`src/rtl/req_gnt_pkg.sv`:
```
// Shared types and default parameters for the tagged req/gnt grant-side responder.
package req_gnt_pkg;

  localparam int ID_W_DEF    = 2;
  localparam int DEPTH_DEF   = 4;
  localparam int MIN_LAT_DEF = 3;
  localparam int AGE_W_DEF   = $clog2(MIN_LAT_DEF + 1);

  typedef enum logic [1:0] {
    IDLE  = 2'd0,
    WAIT  = 2'd1,
    GRANT = 2'd2,
    GAP   = 2'd3
  } state_e;

  typedef struct packed {
    logic [ID_W_DEF-1:0]  id;
    logic [AGE_W_DEF-1:0] age;
  } entry_t;

endpackage

```
`src/rtl/tag_age_fifo.sv`:
```
// In-order tag FIFO; every slot carries an age counter that saturates at MIN_LAT.
module tag_age_fifo
  import req_gnt_pkg::*;
#(
  parameter int ID_W    = ID_W_DEF,
  parameter int DEPTH   = DEPTH_DEF,
  parameter int MIN_LAT = MIN_LAT_DEF
) (
  input  logic                             clk,
  input  logic                             rst_n,
  input  logic                             push,
  input  logic [ID_W-1:0]                  push_id,
  input  logic                             pop,
  output logic                             full,
  output logic                             empty,
  output logic [ID_W-1:0]                  head_id,
  output logic [$clog2(MIN_LAT+1)-1:0]     head_age
);

  localparam int AW    = $clog2(DEPTH);
  localparam int PW    = AW + 1;
  localparam int AGE_W = $clog2(MIN_LAT + 1);
  localparam logic [AGE_W-1:0] AGE_MAX = AGE_W'(MIN_LAT);

  logic [PW-1:0]    wr_ptr_q, wr_ptr_d;
  logic [PW-1:0]    rd_ptr_q, rd_ptr_d;
  logic [PW-1:0]    count_d;
  logic             full_q, full_d;
  logic             empty_q, empty_d;
  logic [ID_W-1:0]  id_mem [DEPTH];
  logic [AGE_W-1:0] age_q  [DEPTH];
  logic [AGE_W-1:0] age_d  [DEPTH];
  logic [AW-1:0]    wr_idx;
  logic [AW-1:0]    rd_idx;

  assign wr_idx = wr_ptr_q[AW-1:0];
  assign rd_idx = rd_ptr_q[AW-1:0];

  // Flags are derived from next-state pointers so they appear the cycle after the push/pop.
  always_comb begin
    wr_ptr_d = wr_ptr_q + PW'(push);
    rd_ptr_d = rd_ptr_q + PW'(pop & ~empty_q);
    count_d  = wr_ptr_d - rd_ptr_d;
    full_d   = (count_d == PW'(DEPTH));
    empty_d  = (count_d == '0);
    for (int i = 0; i < DEPTH; i++) begin
      if (push && (wr_idx == AW'(i))) begin
        age_d[i] = '0;
      end else if (age_q[i] != AGE_MAX) begin
        age_d[i] = age_q[i] + AGE_W'(1);
      end else begin
        age_d[i] = age_q[i];
      end
    end
  end

  always_ff @(posedge clk or negedge rst_n) begin
    if (!rst_n) begin
      wr_ptr_q <= '0;
      rd_ptr_q <= '0;
      full_q   <= 1'b0;
      empty_q  <= 1'b1;
      for (int i = 0; i < DEPTH; i++) begin
        age_q[i] <= '0;
      end
    end else begin
      wr_ptr_q <= wr_ptr_d;
      rd_ptr_q <= rd_ptr_d;
      full_q   <= full_d;
      empty_q  <= empty_d;
      for (int i = 0; i < DEPTH; i++) begin
        age_q[i] <= age_d[i];
      end
    end
  end

  always_ff @(posedge clk) begin
    if (push) begin
      id_mem[wr_idx] <= push_id;
    end
  end

  assign full     = full_q;
  assign empty    = empty_q;
  assign head_id  = id_mem[rd_idx];
  assign head_age = age_q[rd_idx];

endmodule

```
`src/rtl/req_gnt_responder.sv`:
```
// Grant-side responder: captures rising req edges with their tag and returns one
// single-cycle gnt per capture, in order, after the entry has aged MIN_LAT cycles.
module req_gnt_responder
  import req_gnt_pkg::*;
#(
  parameter int ID_W    = ID_W_DEF,
  parameter int DEPTH   = DEPTH_DEF,
  parameter int MIN_LAT = MIN_LAT_DEF
) (
  input  logic            clk,
  input  logic            rst_n,
  input  logic            req,
  input  logic [ID_W-1:0] req_id,
  input  logic            gnt_en,
  output logic            gnt,
  output logic [ID_W-1:0] gnt_id,
  output logic            busy,
  output logic            full,
  output logic            overflow
);

  localparam int AGE_W = $clog2(MIN_LAT + 1);
  localparam logic [AGE_W-1:0] AGE_MAX = AGE_W'(MIN_LAT);

  state_e           state_q, state_d;
  logic             req_q;
  logic             gnt_q, gnt_d;
  logic [ID_W-1:0]  gnt_id_q, gnt_id_d;
  logic             busy_q, busy_d;
  logic             overflow_q, overflow_d;
  logic             capture, push, pop;
  logic             fifo_full, fifo_empty;
  logic [ID_W-1:0]  head_id;
  logic [AGE_W-1:0] head_age;

  assign capture = req & ~req_q;
  assign pop     = (state_q == GRANT);
  // A full queue still accepts a capture when the head leaves in the same cycle.
  assign push    = capture & (~fifo_full | pop);

  tag_age_fifo #(
    .ID_W    (ID_W),
    .DEPTH   (DEPTH),
    .MIN_LAT (MIN_LAT)
  ) u_fifo (
    .clk      (clk),
    .rst_n    (rst_n),
    .push     (push),
    .push_id  (req_id),
    .pop      (pop),
    .full     (fifo_full),
    .empty    (fifo_empty),
    .head_id  (head_id),
    .head_age (head_age)
  );

  always_comb begin
    state_d = state_q;
    case (state_q)
      IDLE:    if (!fifo_empty) state_d = WAIT;
      WAIT:    if ((head_age == AGE_MAX) && gnt_en) state_d = GRANT;
      GRANT:   state_d = GAP;
      GAP:     state_d = fifo_empty ? IDLE : WAIT;
      default: state_d = IDLE;
    endcase
  end

  always_comb begin
    gnt_d      = (state_d == GRANT);
    gnt_id_d   = (state_d == GRANT) ? head_id : gnt_id_q;
    busy_d     = push | ~fifo_empty | (state_d != IDLE);
    overflow_d = overflow_q | (capture & fifo_full & ~pop);
  end

  always_ff @(posedge clk or negedge rst_n) begin
    if (!rst_n) begin
      state_q    <= IDLE;
      req_q      <= 1'b0;
      gnt_q      <= 1'b0;
      gnt_id_q   <= '0;
      busy_q     <= 1'b0;
      overflow_q <= 1'b0;
    end else begin
      state_q    <= state_d;
      req_q      <= req;
      gnt_q      <= gnt_d;
      gnt_id_q   <= gnt_id_d;
      busy_q     <= busy_d;
      overflow_q <= overflow_d;
    end
  end

  assign gnt      = gnt_q;
  assign gnt_id   = gnt_id_q;
  assign busy     = busy_q;
  assign full     = fifo_full;
  assign overflow = overflow_q;

endmodule

```
`config.mk`:
```
export PLATFORM = ihp-sg13g2
export DESIGN_NAME = req_gnt_responder
export DESIGN_NICKNAME = d
export VERILOG_FILES = /design/src/rtl/req_gnt_pkg.sv /design/src/rtl/tag_age_fifo.sv /design/src/rtl/req_gnt_responder.sv
export SDC_FILE = /design/constraint.sdc
export NUM_CORES = 1
export LEC_CHECK = 0
export CELL_PAD_IN_SITES_DETAIL_PLACEMENT = 1
export CELL_PAD_IN_SITES_GLOBAL_PLACEMENT = 1
export CORE_ASPECT_RATIO = 0.9
export CORE_MARGIN = 22
export CORE_UTILIZATION = 50
export DETAILED_ROUTE_END_ITERATION = 6
export DONT_BUFFER_PORTS = 1
export PLACE_DENSITY = 0.77
export REMOVE_ABC_BUFFERS = 1
export SLEW_MARGIN = 20
export SYNTH_ARGS = -nofsm -noshare
export SYNTH_HDL_FRONTEND = slang
export SYNTH_SLANG_ARGS = --single-unit
export TNS_END_PERCENT = 20
```
`constraint.sdc`:
```
create_clock -name clk -period 1.5 [get_ports clk]
set_input_delay 0.3 -clock clk [delete_from_list [all_inputs] [get_ports clk]]
set_output_delay 0.3 -clock clk [all_outputs]
set_load 0.1 [all_outputs]
```
==> results of run 1 <==
[report_power, final]
| group | total, mW | switching [mW] | internal, mW |
|---|---|---|---|
| logic | 0.651 | 0.308 | 0.343 |
| registers | 1.94 | 0.359 | 1.58 |
| clock network | 0.406 | 0.187 | 0.219 |
| total | 3.00 | 0.854 | 2.14 |
[worst max path at each step]
stage	start	to	slack (ns)	depth (start not counted)
detailed placement	req	u_fifo.id_mem[0][0]	0.21	4
global placement	req	u_fifo.id_mem[0][0]	0.26	4
finish	u_fifo.wr_ptr_q[0]	u_fifo.full	0.25	5
global route	state_q[1]	u_fifo.full	0.09	6
floorplan	u_fifo.full	u_fifo.full	0.17	6
CTS	state_q[1]	u_fifo.full	0.26	6
[registers in the layout, indices dropped and copies added (netlist names), 2 cells and up]
signal           flops
u_fifo.age_q         8
u_fifo.id_mem        8
u_fifo.rd_ptr_q      3
u_fifo.wr_ptr_q      3
gnt_id               2
state_q              2
[cell families (layout without fill, tap and decap cells)]
| logic type | after synthesis | after routing | synth area share |
|---|---|---|---|
| AND/OR/NAND/NOR | 36 | 36 | 0.135 |
| flip-flops | 32 | 32 | 0.606 |
| multiplexers | 12 | 12 | 0.0996 |
| XOR/XNOR | 6 | 6 | 0.0337 |
| AO/OA/AOI/OAI | 20 | 20 | 0.0841 |
| other | 1 | 8 | 0.00281 |
| buffers and inverters | 17 | 27 | 0.0393 |
[per-stage QoR]
step,hold WS (ns),cells,instance area (um2)
after floorplan,0.270,127,2610
after global placement,0.286,132,2640
after detailed placement,0.290,132,2640
after CTS,0.0976,141,2770
after global routing,0.0855,141,2770
final,0.108,141,2770
[cell usage after synthesis (2+ instances only)]
library cell / count / area share
nor2_1: 4 / 0.011
nand3b_1: 6 / 0.029
xor2_1: 3 / 0.017
dfrbpq_1: 32 / 0.61
a21oi_1: 6 / 0.021
a221oi_1: 3 / 0.017
a22oi_1: 4 / 0.017
mux4_1: 2 / 0.029
buf_1: 3 / 0.0084
nor2b_1: 2 / 0.0070
nand2b_1: 2 / 0.0070
nand4_1: 2 / 0.0084
inv_1: 13 / 0.027
mux2_1: 10 / 0.070
o21ai_1: 4 / 0.014
nand3_1: 6 / 0.021
a21o_1: 2 / 0.0098
nand2_1: 6 / 0.017
xnor2_1: 3 / 0.017
nor3_1: 2 / 0.0070
[metal layers]
layer | up-vias | track usage | wire (um)
Metal3 | 21 | 0.0790 | 1900
Metal2 | 405 | 0.109 | 1900
Metal5 | - | 0 | 0
Metal4 | 0 | 0 | 93
Metal1 | 487 | - | -
[critical path: stages, from the launching register on]
cell and delay (ns):
dfrbpq_1 0.25, nand3b_1 0.22, a21o_1 0.18, o21ai_1 0.15, nand3_1 0.14, a221oi_1 0.16
[area by class of cell]
cell class                      count  area [um2]  share of cell area
Tie cell                            8        58.1              0.0209
Sequential cell                    32        1570               0.565
Timing Repair Buffer                5        36.3              0.0131
Inverter                           13        70.8              0.0255
Clock buffer                        9         131              0.0471
Multi-Input combinational cell     74         911               0.328
==> flow_summary_export.csv, run 1 <==
group,metric,value,unit
timing,min_period,1.25,ns
pwr,leakagePower,132,nW
synthesis,ys_warn_count,1,
clock_tree,htreeDepth,3,
clock_tree,cts_buffers,9,
final_layout,drive_gt1_frac,0.0851,
clock_tree,clock_latency,0.22,ns
setup_path,r2r-end,"u_fifo.full",
synthesis,synth_area,2590,um2
drt,initialDrtViolationCount,56,
global_route,antenna_found_initial,0,
setup_path,timing.rr.start,"u_fifo.wr_ptr_q[0]",
hold_path,holdCritPathClass,"in2reg",
setup_path,start_kind,"flip-flop",
drt,drt_wl_total,3.89,mm
clock_tree,cts.sinks,32,
timing,worst_slew_pin_slew,0.437,ns
floorplanning,initial_core_util,0.534,
status,status,"finished clean",
global_route,grt_max_degree,25,
clock_tree,ctsLongestPathBuffers,2,
floorplanning,core,4840,um2
final_layout,final_core_util,0.573,
hold_path,holdPathStages,0,
timing,hold_viol,0,
setup_path,endpoint_kind,"flip-flop",
timing,fin_crit_sh,0.832,
final_layout,nNetsFinal,149,
setup_path,crit_fanout,7,
timing,maxSlewHeadroom,0.826,
pwr,finalPower,3.00,mW
timing,fanout_violations,0,
final_layout,final_cell_mix,"32 x dfrbpq_1, 13 x inv_1, 10 x mux2_1, 9 x buf_4, 8 x tiehi",
drt,drc,0,
synthesis,ys_seq_elements,32,
final_layout,antenna_cells,0,
setup_path,crit_required,1.58,ns
floorplanning,die_y,112,um
drt,first_pass_iters,4,
setup_path,worstPathArrival,1.33,ns
clock_tree,cts_tree,"built",
synthesis,ys.flop_type,"dfrbpq_1",
synthesis,avgSynthCellArea,20.9,um2
global_route,grt_pass1_vias,1018,
global_route,track_usage,0.0462,
hold_path,worstHoldStart,"req",
clock_tree,postCtsSetupBuffers,0,
floorplanning,die_w,120,um
synthesis,yosysUniqueCellTypes,29,
floorplanning,tap_cells,0,
clock_tree,root_buffer,"buf_4",
synthesis,ys_seq_area_frac,0.606,
clock_tree,clk_pin_slew,0.04,ns
global_route,grt_overflow_total,0,
hold_path,hold_end,"req_q",
timing,finClkSkew,0.00256,ns
placement,routabilityCongestion,0.463,
job,cap_violations,0,
pwr,vdd_ir_drop_max,0.00626,V
clock_tree,cts_resized,0,
setup_path,critical_path_class,"reg2reg",
timing,layout_setup_ws,0.252,ns
final_layout,synthToLayoutAreaGrowth,7.22,%
floorplanning,dieArea,13400,um2
pwr,power_density,1080,nW/um2
placement,numPortBuffers,0,
drt,viasPerCell,6.48,
floorplanning,io_pins,12,
clock_tree,cts_hold_buf,0,
timing,setup_viol,0,
timing,max_freq,801,MHz
floorplanning,row_count,17,
synthesis,syn_inst,124,
final_layout,layout_commonest_cell,"dfrbpq_1",
drt,ant_nets,0,
global_route,grt_pass1_wl,6.50,mm
placement,dp_hpwl,2.92,mm
final_layout,fill_cells,296,
setup_path,rr_worst_depth,5,
drt,vias,913,
timing,drv_slew,0,
placement,place_ws,0.212,ns
setup_path,r2r_slack,0.25,ns
drt,wl_per_cell,27.6,um
timing,fin_tns_setup,0,ns
timing,rsz0062_at_grt,"no",
No activity file was read; power rests on OpenSTA's default activity.
==> inputs of run 2 (changes only) <==
Settings changed: CORE_UTILIZATION 50 to 45, PLACE_DENSITY 0.77 to 0.73.
Clock period 1.5 ns to 1.1 ns, I/O delays scaled along.
==> flow_summary_export.csv, run 2 (synthesis gave the netlist of run 1 again) <==
group,metric,value,unit
status,status,"complete, but fails checks",
status,violations,"setup timing",
final_layout,stdcell_area,3040,um2
timing,hold_viol,0,
final_layout,layout_commonest_cell,"dfrbpq_1",
setup_path,rr_worst_depth,6,
timing,setup_viol,1,
floorplanning,die_w,124,um
floorplanning,die_y,116,um
timing,fin_crit_sh,1.03,
global_route,grt_max_degree,25,
setup_path,endpoint_kind,"flip-flop",
pwr,pwr-share-comb,0.300,
floorplanning,dieArea,14400,um2
pwr,vdd_ir_drop_max,0.00946,V
drt,drc,0,
floorplanning,io_pins,12,
pwr,swShare,0.290,
setup_path,crit_start,"state_q[1]",
setup_path,crit_fanout,3,
setup_path,worstPathArrival,1.21,ns
setup_path,crit_path_end,"u_fifo.full",
timing,min_period,1.13,ns
placement,numPortBuffers,0,
pwr,intPower,3.05,mW
pwr,seqPwrFrac,0.571,
pwr,switchingPower,1.25,mW
timing,drv_slew,0,
final_layout,synthToLayoutAreaGrowth,17.3,%
clock_tree,clock_latency,0.22,ns
drt,first_pass_iters,4,
clock_tree,htreeDepth,3,
floorplanning,initial_core_util,0.477,
drt,viasPerCell,6.15,
setup_path,start_kind,"flip-flop",
global_route,grt_pass1_vias,1124,
placement,routabilityCongestion,0.488,
final_layout,final_cell_mix,"31 x dfrbpq_1, 21 x buf_1, 13 x inv_1, 11 x buf_4, 10 x mux2_1",
setup_path,r2r_slack,-0.03,ns
pwr,power_density,1420,nW/um2
drt,initialDrtViolationCount,85,
clock_tree,cts_buffers,9,
global_route,antenna_found_initial,0,
timing,rsz0062_at_grt,"yes",
setup_path,r2r-end,"u_fifo.full",
drt,vias,1027,
placement,dpl-instance-area,2810,um2
clock_tree,root_buffer,"buf_4",
clock_tree,cts_tree,"built",
final_layout,reg.largest.list,"u_fifo.age_q: 8 flops, u_fifo.id_mem: 8 flops",
job,cap_violations,0,
setup_path,timing.rr.start,"state_q[1]",
timing,fanout_violations,0,
timing,max_freq,884,MHz
drt,drt_wl_total,4.46,mm
global_route,track_usage,0.0470,
placement,dp_hpwl,3.36,mm
global_route,grt_pass1_wl,7.21,mm
global_route,grt_overflow_total,0,
drt,ant_nets,0,
floorplanning,core,5420,um2
timing,whs,0.0314,ns
timing,worst_slew_pin_slew,0.417,ns
pwr,power_frac_clock,0.129,
pwr,leakagePower,148,nW
hold_path,holdPathStages,0,
timing,maxSlewHeadroom,0.834,
drt,wl_per_cell,26.7,um
hold_path,holdCritPathClass,"in2reg",
timing,layout_setup_ws,-0.0312,ns
floorplanning,tap_cells,0,
clock_tree,cts.sinks,32,
clock_tree,ctsLongestPathBuffers,2,
floorplanning,row_count,18,
setup_path,critical_path_class,"reg2reg",
final_layout,antenna_cells,0,
setup_path,crit_required,1.18,ns
clock_tree,clk_pin_slew,0.04,ns
timing,finClkSkew,0.00370,ns
final_layout,drive_gt1_frac,0.180,
final_layout,nNetsFinal,175,
timing,fin_tns_setup,-0.0312,ns
==> run 2: how the worst min path moves through the flow <==
| stage | from | to | slack, ns |
|---|---|---|---|
| final | req | req_q | 0.03 |
| after global routing | req | req_q | 0.002 |
| after CTS | req | req_q | 0.02 |
| after detailed placement | req | req_q | 0.25 |
| after global placement | req | req_q | 0.25 |
| after floorplan | req | req_q | 0.25 |
==> run 2: layout make-up <==
class / instances / area [um2]
fillers: 349 / 2390
repair buffers: 31 / 269
multi-input cells: 74 / 938
inverters: 13 / 70.8
clock buffers: 9 / 131
flip-flops and latches: 32 / 1570
tie cells: 8 / 58.1
==> run 2: power groups by stage <==
stage               registers, mW  clock network (mW)  logic, mW
floorplan                    2.65                   0      0.654
global placement             2.45                   0       1.17
detailed placement           2.48                   0       1.21
CTS                          2.46               0.572       1.26
global route                 2.50               0.626       1.41
finish                       2.46               0.554       1.29
==> run 2: metal layers <==
layer	track usage	routed length [um]
Metal5	0	0
Metal4	0	37
Metal3	0.0714	1910
Metal2	0.123	2510
==> run 2: timing repair <==
| action | in CTS | in global routing |
|---|---|---|
| gates resized for setup | 4 | 7 |
| endpoints found under the setup margin | 4 | 11 |
| gates cloned | 0 | 0 |
| pin swaps | 4 | 7 |
| hold buffers | 0 | 0 |
| setup buffers | 3 | 4 |
==> run 2: worst max-delay path: stages, from the launching register on <==
cell and delay, ns:
dfrbpq_2 0.19, nor2b_2 0.12, buf_8 0.09, nand4_1 0.13, xnor2_1 0.15, nand3_1 0.14
a221oi_1 0.16
==> run 2: metrics by stage <==
step	total power, mW	cells	setup slack, ns	util
finish	4.30	167	-0.0312	0.560
global route	4.53	167	-0.118	0.560
CTS	4.29	163	-0.0570	0.550
detailed placement	3.69	151	-0.0753	0.518
global placement	3.63	151	-0.0145	0.518
floorplan	3.30	127	-0.228	-
